===== config.mk =====
export PLATFORM = ihp-sg13g2
export DESIGN_NAME = pr_write_buffer_flat
export DESIGN_NICKNAME = d
export VERILOG_FILES = /design/src/rtl/pr_write_buffer_if.sv /design/src/rtl/pr_write_buffer.sv /design/src/flat_wrapper.sv
export SDC_FILE = /design/constraint.sdc
export NUM_CORES = 1
export LEC_CHECK = 0
export BUFFER_PORTS_ARGS = -buffer_cell sg13g2_buf_1
export CAP_MARGIN = 15
export CORE_ASPECT_RATIO = 1.5
export CORE_UTILIZATION = 64
export DETAILED_ROUTE_END_ITERATION = 12
export GPL_ROUTABILITY_DRIVEN = 0
export PLACE_DENSITY_LB_ADDON = 0.1
export SLEW_MARGIN = 30
export SYNTH_ARGS = -nofsm -noshare
export SYNTH_HDL_FRONTEND = slang
export SYNTH_SLANG_ARGS = --single-unit

===== constraint.sdc =====
create_clock -name clk -period 4.4 [get_ports clk]
set_input_delay 0.66 -clock clk [delete_from_list [all_inputs] [get_ports clk]]
set_output_delay 0.66 -clock clk [all_outputs]
set_load 0.005 [all_outputs]

===== src/rtl/pr_write_buffer_if.sv =====
// Processor-bus / device-bus bundle for the posted-write buffer.
// slave is the buffer's view; master is the CPU+device environment view.
interface pr_write_buffer_if #(
  parameter int DEPTH = 4,
  parameter int AW    = 30,
  parameter int DW    = 32
);
  localparam int CW = $clog2(DEPTH) + 1;

  logic [AW-1:0]   cpu_addr;
  logic [DW-1:0]   cpu_wd;
  logic [DW/8-1:0] cpu_be;
  logic            cpu_we;
  logic            cpu_re;
  logic [DW-1:0]   cpu_rd;
  logic            stall;

  logic [AW-1:0]   dev_addr;
  logic [DW-1:0]   dev_wd;
  logic [DW/8-1:0] dev_be;
  logic            dev_we;
  logic            dev_re;
  logic [DW-1:0]   dev_rd;
  logic            dev_ready;

  logic [CW-1:0]   count;

  modport slave (
    input  cpu_addr, cpu_wd, cpu_be, cpu_we, cpu_re, dev_rd, dev_ready,
    output cpu_rd, stall, dev_addr, dev_wd, dev_be, dev_we, dev_re, count
  );

  modport master (
    output cpu_addr, cpu_wd, cpu_be, cpu_we, cpu_re, dev_rd, dev_ready,
    input  cpu_rd, stall, dev_addr, dev_wd, dev_be, dev_we, dev_re, count
  );
endinterface


===== src/rtl/pr_write_buffer.sv =====
// Posted-write buffer: stores enqueue in 1 cycle and retire in order; reads drain the queue, then take >=2 cycles.
// Backpressure: stall on store when full (registered), and on load until its data is returned; device waits via dev_ready.
module pr_write_buffer #(
  parameter int DEPTH = 4,
  parameter int AW    = 30,
  parameter int DW    = 32
) (
  input logic             clk,
  input logic             rst,
  pr_write_buffer_if.slave bus
);
  localparam int BW = DW / 8;
  localparam int PW = $clog2(DEPTH);
  localparam int CW = PW + 1;

  typedef struct packed {
    logic [AW-1:0] addr;
    logic [DW-1:0] wd;
    logic [BW-1:0] be;
  } entry_t;

  typedef enum logic [1:0] {IDLE, WRITE, READ, RDONE} state_t;

  entry_t        mem [DEPTH];
  logic [CW-1:0] head;
  logic [CW-1:0] tail;
  logic [CW-1:0] count;
  logic [CW-1:0] count_after;
  logic [PW-1:0] head_idx;
  logic [PW-1:0] head_nxt_idx;
  state_t        state;

  entry_t        dev_q;
  logic          dev_we_q;
  logic          dev_re_q;
  logic [DW-1:0] cpu_rd_q;

  entry_t        cpu_entry;
  entry_t        next_entry;
  logic          full;
  logic          rd_only;
  logic          push;
  logic          pop;

  assign count        = tail - head;
  assign full         = (count == CW'(DEPTH));
  assign rd_only      = bus.cpu_re && !bus.cpu_we;
  assign push         = bus.cpu_we && !full;
  assign pop          = (state == WRITE) && bus.dev_ready;
  assign count_after  = count - {{(CW-1){1'b0}}, pop} + {{(CW-1){1'b0}}, push};
  assign head_idx     = head[PW-1:0];
  assign head_nxt_idx = head_idx + PW'(1);
  assign cpu_entry    = '{addr: bus.cpu_addr, wd: bus.cpu_wd, be: bus.cpu_be};

  // Entry to present on the device bus next cycle. An empty queue (IDLE) or a
  // single entry being popped (WRITE) means the only candidate is the store
  // being enqueued this very edge, so bypass it around the array.
  always_comb begin
    next_entry = mem[head_nxt_idx];
    if (state == IDLE) begin
      next_entry = (count == '0) ? cpu_entry : mem[head_idx];
    end else if (count == CW'(1)) begin
      next_entry = cpu_entry;
    end
  end

  always_ff @(posedge clk) begin
    if (push) begin
      mem[tail[PW-1:0]] <= cpu_entry;
    end
  end

  always_ff @(posedge clk or posedge rst) begin
    if (rst) begin
      head     <= '0;
      tail     <= '0;
      state    <= IDLE;
      dev_q    <= '0;
      dev_we_q <= 1'b0;
      dev_re_q <= 1'b0;
      cpu_rd_q <= '0;
    end else begin
      if (push) begin
        tail <= tail + CW'(1);
      end
      if (pop) begin
        head <= head + CW'(1);
      end

      case (state)
        IDLE: begin
          if (count != '0 || push) begin
            state    <= WRITE;
            dev_we_q <= 1'b1;
            dev_q    <= next_entry;
          end else if (rd_only) begin
            state    <= READ;
            dev_re_q <= 1'b1;
            dev_q    <= '{addr: bus.cpu_addr, default: '0};
          end
        end
        WRITE: begin
          if (bus.dev_ready) begin
            if (count_after != '0) begin
              dev_q <= next_entry;
            end else begin
              state    <= IDLE;
              dev_we_q <= 1'b0;
              dev_q    <= '0;
            end
          end
        end
        READ: begin
          if (bus.dev_ready) begin
            state    <= RDONE;
            cpu_rd_q <= bus.dev_rd;
            dev_re_q <= 1'b0;
            dev_q    <= '0;
          end
        end
        RDONE: begin
          state <= IDLE;
        end
        default: begin
          state <= IDLE;
        end
      endcase
    end
  end

  // Full uses registered occupancy only, so a pop in the same cycle keeps the stall.
  assign bus.stall    = !rst && ((bus.cpu_we && full) || (rd_only && state != RDONE));
  assign bus.cpu_rd   = cpu_rd_q;
  assign bus.dev_addr = dev_q.addr;
  assign bus.dev_wd   = dev_q.wd;
  assign bus.dev_be   = dev_q.be;
  assign bus.dev_we   = dev_we_q;
  assign bus.dev_re   = dev_re_q;
  assign bus.count    = count;
endmodule


===== src/flat_wrapper.sv =====
// flat-port wrapper written by rule: the top's interface ports become plain ports
module pr_write_buffer_flat 
#(
  parameter int DEPTH = 4,
  parameter int AW    = 30,
  parameter int DW    = 32
)
  (clk, rst, bus_cpu_addr, bus_cpu_wd, bus_cpu_be, bus_cpu_we, bus_cpu_re, bus_dev_rd, bus_dev_ready, bus_cpu_rd, bus_stall, bus_dev_addr, bus_dev_wd, bus_dev_be, bus_dev_we, bus_dev_re, bus_count);
  pr_write_buffer_if #(.DEPTH(DEPTH), .AW(AW), .DW(DW)) bus_i ();
  input logic clk;
  input logic rst;
  input wire logic [$bits(bus_i.cpu_addr)-1:0] bus_cpu_addr;
  input wire logic [$bits(bus_i.cpu_wd)-1:0] bus_cpu_wd;
  input wire logic [$bits(bus_i.cpu_be)-1:0] bus_cpu_be;
  input wire logic [$bits(bus_i.cpu_we)-1:0] bus_cpu_we;
  input wire logic [$bits(bus_i.cpu_re)-1:0] bus_cpu_re;
  input wire logic [$bits(bus_i.dev_rd)-1:0] bus_dev_rd;
  input wire logic [$bits(bus_i.dev_ready)-1:0] bus_dev_ready;
  output wire logic [$bits(bus_i.cpu_rd)-1:0] bus_cpu_rd;
  output wire logic [$bits(bus_i.stall)-1:0] bus_stall;
  output wire logic [$bits(bus_i.dev_addr)-1:0] bus_dev_addr;
  output wire logic [$bits(bus_i.dev_wd)-1:0] bus_dev_wd;
  output wire logic [$bits(bus_i.dev_be)-1:0] bus_dev_be;
  output wire logic [$bits(bus_i.dev_we)-1:0] bus_dev_we;
  output wire logic [$bits(bus_i.dev_re)-1:0] bus_dev_re;
  output wire logic [$bits(bus_i.count)-1:0] bus_count;
  assign bus_i.cpu_addr = bus_cpu_addr;
  assign bus_i.cpu_wd = bus_cpu_wd;
  assign bus_i.cpu_be = bus_cpu_be;
  assign bus_i.cpu_we = bus_cpu_we;
  assign bus_i.cpu_re = bus_cpu_re;
  assign bus_i.dev_rd = bus_dev_rd;
  assign bus_i.dev_ready = bus_dev_ready;
  assign bus_cpu_rd = bus_i.cpu_rd;
  assign bus_stall = bus_i.stall;
  assign bus_dev_addr = bus_i.dev_addr;
  assign bus_dev_wd = bus_i.dev_wd;
  assign bus_dev_be = bus_i.dev_be;
  assign bus_dev_we = bus_i.dev_we;
  assign bus_dev_re = bus_i.dev_re;
  assign bus_count = bus_i.count;
  pr_write_buffer #(.DEPTH(DEPTH), .AW(AW), .DW(DW)) u_core (.clk(clk), .rst(rst), .bus(bus_i));
endmodule

==> results of run 1 <==
==> logic make-up after synthesis <==
kind of cell           synth area share
flip-flops                        0.512
AND/OR/NAND/NOR                  0.0899
multiplexers                      0.247
AO/OA/AOI/OAI                    0.0804
buffers and inverters            0.0652
XOR/XNOR                        0.00611
other                          0.000204
==> flip-flops by register name (all words and copies together) (netlist names) <==
name	count
u_core.bus.dev_we	1
u_core.mem	264
u_core.tail	3
u_core.bus.dev_re	1
u_core.bus.cpu_rd	32
u_core.bus.dev_wd	32
u_core.head	3
u_core.bus.dev_addr	30
u_core.bus.dev_be	4
u_core.state	2
==> routing by layer <==
| metal | wire (um) | part of all wire | global-route usage | up-vias |
|---|---|---|---|---|
| Metal5 | 32 | 0.00049 | 0 | - |
| Metal3 | 25800 | 0.40 | 0.163 | 324 |
| Metal2 | 37400 | 0.57 | 0.316 | 6449 |
| Metal4 | 1880 | 0.029 | 0 | 5 |
| Metal1 | - | - | - | 7073 |
==> synthesized netlist by cell type (8+ instances only) <==
cell | count | area share
a21oi_1 | 34 | 0.0087
a221oi_1 | 42 | 0.017
a22oi_1 | 30 | 0.0091
and2_1 | 99 | 0.025
buf_1 | 80 | 0.016
buf_2 | 60 | 0.015
buf_4 | 23 | 0.0094
buf_8 | 18 | 0.012
dfrbpq_1 | 372 | 0.51
inv_1 | 37 | 0.0057
mux2_1 | 207 | 0.11
mux4_1 | 132 | 0.14
nand2_1 | 163 | 0.033
nand3_1 | 8 | 0.0020
nor2_1 | 10 | 0.0020
nor3_1 | 30 | 0.0076
o21ai_1 | 170 | 0.043
or3_1 | 30 | 0.011
xnor2_1 | 11 | 0.0045
==> stage by stage <==
step	worst slack [ns]	cell area, um^2	util	cells	total power (uW)
after floorplan	1.68	37500	-	1864	12000
after global placement	1.81	38400	0.696	2085	12800
after detailed placement	1.79	38400	0.696	2085	12900
after CTS	1.92	41000	0.743	2143	15900
after global routing	1.65	41000	0.743	2143	16600
final	1.90	41000	0.743	2143	15800
==> layout by cell type (no fill, tap or decap), types with 2 or more instances in the layout <==
master    count
nand4_1       3
o21ai_1     170
nor3_1       30
nand3_1       8
inv_4         2
dfrbpq_1    372
mux2_1      207
nand2b_1      4
mux4_1      132
xnor2_1      11
nor2_1       10
nand3b_1      5
buf_1       406
xor2_1        4
a22oi_1      30
nor2b_1       7
and2_1       99
a21o_1        4
nand2_1     163
inv_1        37
or3_1        30
tiehi       264
or4_1         2
buf_16       57
a21oi_1      34
a221oi_1     42
==> path summary, 6_finish.rpt <==
check | from | to | slack, ns | cells past startpoint
min | u_core.bus.dev_wd[3] | u_core.bus.dev_wd[3] | 0.28 | 2
max | u_core.head[1] | u_core.bus.dev_wd[26] | 1.90 | 10
min in group asynchronous | rst | u_core.bus.cpu_rd[20] | 0.71 | 2
min reg2reg | u_core.bus.dev_wd[3] | u_core.bus.dev_wd[3] | 0.28 | 2
max reg2reg | u_core.head[1] | u_core.bus.dev_wd[26] | 1.90 | 10
max in group asynchronous | rst | u_core.bus.dev_addr[28] | 2.59 | 6
==> final cells by class <==
cell class                      instances  area [um^2]
Sequential cell                       372        18200
Multi-Input combinational cell       1004        15100
Fill cell                            2230        14200
Timing Repair Buffer                  407         2960
Clock buffer                           57         2590
Tie cell                              264         1920
Inverter                               38          212
Clock inverter                          1         10.9
==> worst register-to-register path: stages, from the launching register on <==
cell and delay (ns):
dfrbpq_1 0.22, buf_1 0.20, xor2_1 0.34, nor2_1 0.10, a221oi_1 0.50, buf_1 0.29, buf_1 0.23, buf_1 0.21
and2_1 0.12, a221oi_1 0.04, o21ai_1 0.11
==> power by group <==
group	total [uW]	internal, uW	switching [uW]
registers	7360	6680	683
clock network	2880	1890	990
logic	5610	3160	2450
==> results.ini, run 1 <==
[status]
status=completed

[route]
avgRoutedWirePerCell_um=30.4
drt-initial-drc-count=876
first_pass_iters=5
via_count=13900
drt-total-wl_um=65100
drc=0
drtAntennaViolNets=0
vias_per_cell=6.46

[synthesis]
seq_area_frac_synth=0.512
ys_ff_latch=372
synth_cell_types=38
dominantRegCellSynth=dfrbpq_1
post_synth.cell_area_avg_um2=22.3
syn_inst=1601
synth_warnings=1
syn_area_um2=35600

[power]
ir_drop_uv=4420
p_per_area_nw_per_um2=387
p_leak_uw=1.18

[timing]
relSlewSlack=0.774
worst_clock_skew_ns=0.00976
maxSlewViolCount=0
finalCritPeriodShare=0.568
finalSetupTns_ns=0
worst_pin_slew_ns=0.567
whs_ns=0.278
final-hold-violation-count=0
layout_min_cycle_time_ns=2.50
final-setup-viol-count=0
fmax_ghz=0.400
drv_fanout=0
rsz0062_at_grt=no

[final_layout]
syn2layout_area_growth_pct=15.0
num-nets-final=2246
num_antenna_cells=0
layout-drive-gt1-share=0.0303

[min_path]
min_path_type=flop to flop

[worst_setup_path]
cp.arrival_ns=2.64
cp_num_buf_inv=4
crit_path_top_delay_cell=a221oi_1
cp_top_family=buffers and inverters
path_class=flop to flop
crit_fanout=8
crit_chain=buf_1 > xor2_1 > nor2_1 > a221oi_1 > buf_1 > buf_1 > buf_1 > and2_1 > a221oi_1 > o21ai_1
worst_path_largest_cell_delay_ns=0.50
cp-end-kind=flop
cp.required_ns=4.54
startpoint_type=flop
crit_path_frequent_cell=buf_1

[grt]
track_usage=0.116
gr-total-overflow=0
grt_max_degree=9
antenna_found_initial=0
grt_pass1_wl_um=102000
grt_pass1_vias=14200

[clock_tree]
htree_levels=3
clk_pin_slew_ns=0.03
ctsRootBufferMaster=buf_16
cts_resized=0
clk_latency_ns=0.28
cts_tree=built
clk_path_buf_depth=3
cts_setup_buffers=0
cts_hold_buf=0
clkSinkCount=372
numCtsBuffers=56

[floorplanning]
die_w_um=228
die_h_um=324
coreArea_um2=55200
floorplan.initialDensity=0.646
die-area_um2=73700
core.rowCount=76
pin_count=207
nWellTaps=0

[placement]
dp.final_hpwl_um=49800
portBuffers=206

[flow_run]
drv_cap=0

Note: power is estimated with default switching activity, not from simulation.
==> run 2: changes to the inputs <==
--- a/config.mk
+++ b/config.mk
@@ -8,7 +8,7 @@
 export BUFFER_PORTS_ARGS = -buffer_cell sg13g2_buf_1
 export CAP_MARGIN = 15
 export CORE_ASPECT_RATIO = 1.5
-export CORE_UTILIZATION = 64
+export CORE_UTILIZATION = 54
 export DETAILED_ROUTE_END_ITERATION = 12
 export GPL_ROUTABILITY_DRIVEN = 0
 export PLACE_DENSITY_LB_ADDON = 0.1
==> constraint.sdc (replaced) <==
create_clock -name clk -period 2.1 [get_ports clk]
set_input_delay 0.315 -clock clk [delete_from_list [all_inputs] [get_ports clk]]
set_output_delay 0.315 -clock clk [all_outputs]
set_load 0.005 [all_outputs]
==> run 2 against run 1 <==
Clock skew fell by 0.0021 ns. Highest routed layer unchanged. Sequential cell count unchanged. Largest cell class unchanged. Maximum frequency grew 32%. Sequential power is 110% higher. Setup slack got worse by 1.7 ns. Register-to-register slack got worse by 1.7 ns. Largest power group unchanged. Cell count rose by 2.2%. Critical path type unchanged. Via count down 0.32%. Design area up 1.4%. Clock power is 110% higher. Sequential share of layout area shrank 0.63 points. Utilization down 10 points.
==> results.ini, run 2 (synthesis gave the netlist of run 1 again) <==
[timing]
worst_clock_skew_ns=0.00767  ; was 0.00976 ns
worst_pin_slew_ns=0.376  ; was 0.567 ns
layout_min_cycle_time_ns=1.90  ; was 2.50 ns
relSlewSlack=0.850  ; was 0.774
rsz0062_at_grt=no  ; unchanged
final-setup-viol-count=0  ; unchanged
maxSlewViolCount=0  ; unchanged
finalCritPeriodShare=0.904  ; was 0.568
fmax_ghz=0.526  ; was 0.400 GHz
drv_fanout=0  ; unchanged
finalSetupTns_ns=0  ; unchanged
final-hold-violation-count=0  ; unchanged

[route]
drt-initial-drc-count=636  ; was 876
vias_per_cell=6.30  ; was 6.46
avgRoutedWirePerCell_um=30.9  ; was 30.4 um
drtAntennaViolNets=0  ; unchanged
drc=0  ; unchanged
drt-total-wl_um=67700  ; was 65100 um
via_count=13800  ; was 13900
first_pass_iters=4  ; was 5

[power]
ir_drop_uv=22900  ; was 4420 uV
p_per_area_nw_per_um2=809  ; was 387 nW/um^2
switching_share=0.262  ; was 0.260
switchingPower_uw=8790  ; was 4120 uW
p_leak_uw=1.75  ; was 1.18 uW
p_seq_frac=0.458  ; was 0.465
p_comb_frac=0.362  ; was 0.354
p_int_uw=24800  ; was 11700 uW
p_clk_frac=0.180  ; was 0.182

[clock_tree]
clk_pin_slew_ns=0.03  ; about the same
cts_hold_buf=0  ; unchanged
clk_latency_ns=0.28  ; about the same
numCtsBuffers=56  ; unchanged
clkSinkCount=372  ; unchanged
cts_setup_buffers=0  ; unchanged
cts_resized=0  ; unchanged
htree_levels=3  ; unchanged
ctsRootBufferMaster=buf_16  ; unchanged
clk_path_buf_depth=3  ; unchanged
cts_tree=built  ; unchanged

[floorplanning]
pin_count=207  ; unchanged
die_h_um=350  ; was 324 um
coreArea_um2=64900  ; was 55200 um^2
die-area_um2=85600  ; was 73700 um^2
floorplan.initialDensity=0.549  ; was 0.646
nWellTaps=0  ; unchanged
die_w_um=245  ; was 228 um
core.rowCount=82  ; was 76

[placement]
dp_cells=2132  ; was 2085
portBuffers=206  ; unchanged
dp.final_hpwl_um=52700  ; was 49800 um

[worst_setup_path]
cp.arrival_ns=2.06  ; was 2.64 ns
cp.required_ns=2.26  ; was 4.54 ns
critPathCapture=u_core.bus.dev_addr[27]  ; was u_core.bus.dev_wd[26]
startpoint_type=flop  ; unchanged
r2r-end=u_core.bus.dev_addr[27]  ; was u_core.bus.dev_wd[26]
cp-end-kind=flop  ; unchanged
regToRegSetupSlack_ns=0.20  ; was 1.90 ns
crit_fanout=8  ; unchanged
path_class=flop to flop  ; unchanged
r2r_cells=8  ; was 10
rr_startpoint=u_core.head[1]  ; unchanged
startpoint=u_core.head[1]  ; unchanged

[final_layout]
final_common_cell=buf_1  ; unchanged
fin_cells=2190  ; was 2143
syn2layout_area_growth_pct=16.7  ; was 15.0%
num-nets-final=2293  ; was 2246
largest_register_ffs=264  ; unchanged
final.fill_count=3063  ; was 2230
layout-drive-gt1-share=0.0553  ; was 0.0303
num_antenna_cells=0  ; unchanged
final_cell_mix=buf_1, dfrbpq_1, tiehi  ; unchanged

[status]
status=completed  ; unchanged

[grt]
track_usage=0.103  ; was 0.116
grt_max_degree=9  ; unchanged
gr-total-overflow=0  ; unchanged
grt_pass1_wl_um=104000  ; was 102000 um
grt_pass1_vias=14400  ; was 14200
antenna_found_initial=0  ; unchanged

[min_path]
min_path_type=input pin to flop  ; was flop to flop

[flow_run]
drv_cap=0  ; unchanged

-- run 2: cell types whose count changed in the layout (fill, tap and decap cells not counted) --
cell | before | now
inv_2 | 0 | 1
buf_1 | 406 | 398
buf_2 | 1 | 45
inv_1 | 37 | 36
buf_8 | 0 | 9
buf_4 | 0 | 2
-- run 2: worst max-delay path, cell delays in order, from the launching register on --
cell and delay [ns]:
dfrbpq_1 0.25, buf_2 0.17, buf_1 0.27, buf_1 0.36
mux4_1 0.31, mux2_1 0.12, a22oi_1 0.09, a21oi_1 0.05
or3_1 0.15
-- run 2: per-stage QoR --
stage | total power, uW | hold slack, ns | area [um^2] | setup slack [ns] | utilization
6_report | 33600 | 0.227 | 41600 | 0.201 | 0.641
5_1_grt | 35200 | 0.171 | 41600 | 0.0606 | 0.641
4_1_cts | 33700 | 0.178 | 41600 | 0.214 | 0.641
3_5_place_dp | 27600 | 0.277 | 39000 | 0.224 | 0.601
3_3_place_gp | 27300 | 0.272 | 39000 | 0.269 | 0.601
2_1_floorplan | 25100 | 0.270 | 37500 | 0.632 | -
-- run 2: layout make-up --
type | count | area [um^2] | area share
flip-flops and latches | 372 | 18200 | 0.438
multi-input cells | 1004 | 15100 | 0.363
inverters | 38 | 214 | 0.00515
repair buffers | 454 | 3540 | 0.0851
clock inverters | 1 | 10.9 | 0.000262
clock buffers | 57 | 2590 | 0.0622
tie cells | 264 | 1920 | 0.0461
-- run 2: power groups by stage --
stage               combinational [uW]  clock [uW]  sequential, uW
finish                           12200        6040           15400
detailed placement               12100           0           15500
CTS                              12200        6090           15400
global placement                 12000           0           15400
floorplan                        10100           0           15000
global route                     13200        6330           15700
-- run 2: per-layer routing --
layer	share of wire	track usage	wire length [um]
Metal3	0.41	0.150	27900
Metal2	0.57	0.272	38500
Metal5	0.00016	0	11
Metal4	0.020	0	1360
-- run 2: worst min-delay path by stage --
| stage | startpoint | endpoint | cells past startpoint |
|---|---|---|---|
| after floorplan | u_core.bus.dev_wd[2] | u_core.bus.dev_wd[2] | 2 |
| after global placement | u_core.bus.dev_wd[14] | u_core.bus.dev_wd[14] | 2 |
| after detailed placement | u_core.bus.dev_wd[12] | u_core.bus.dev_wd[12] | 2 |
| after CTS | bus_dev_rd[21] | u_core.bus.cpu_rd[21] | 2 |
| after global routing | bus_dev_rd[11] | u_core.bus.cpu_rd[11] | 2 |
| final | bus_dev_rd[0] | u_core.bus.cpu_rd[0] | 2 |
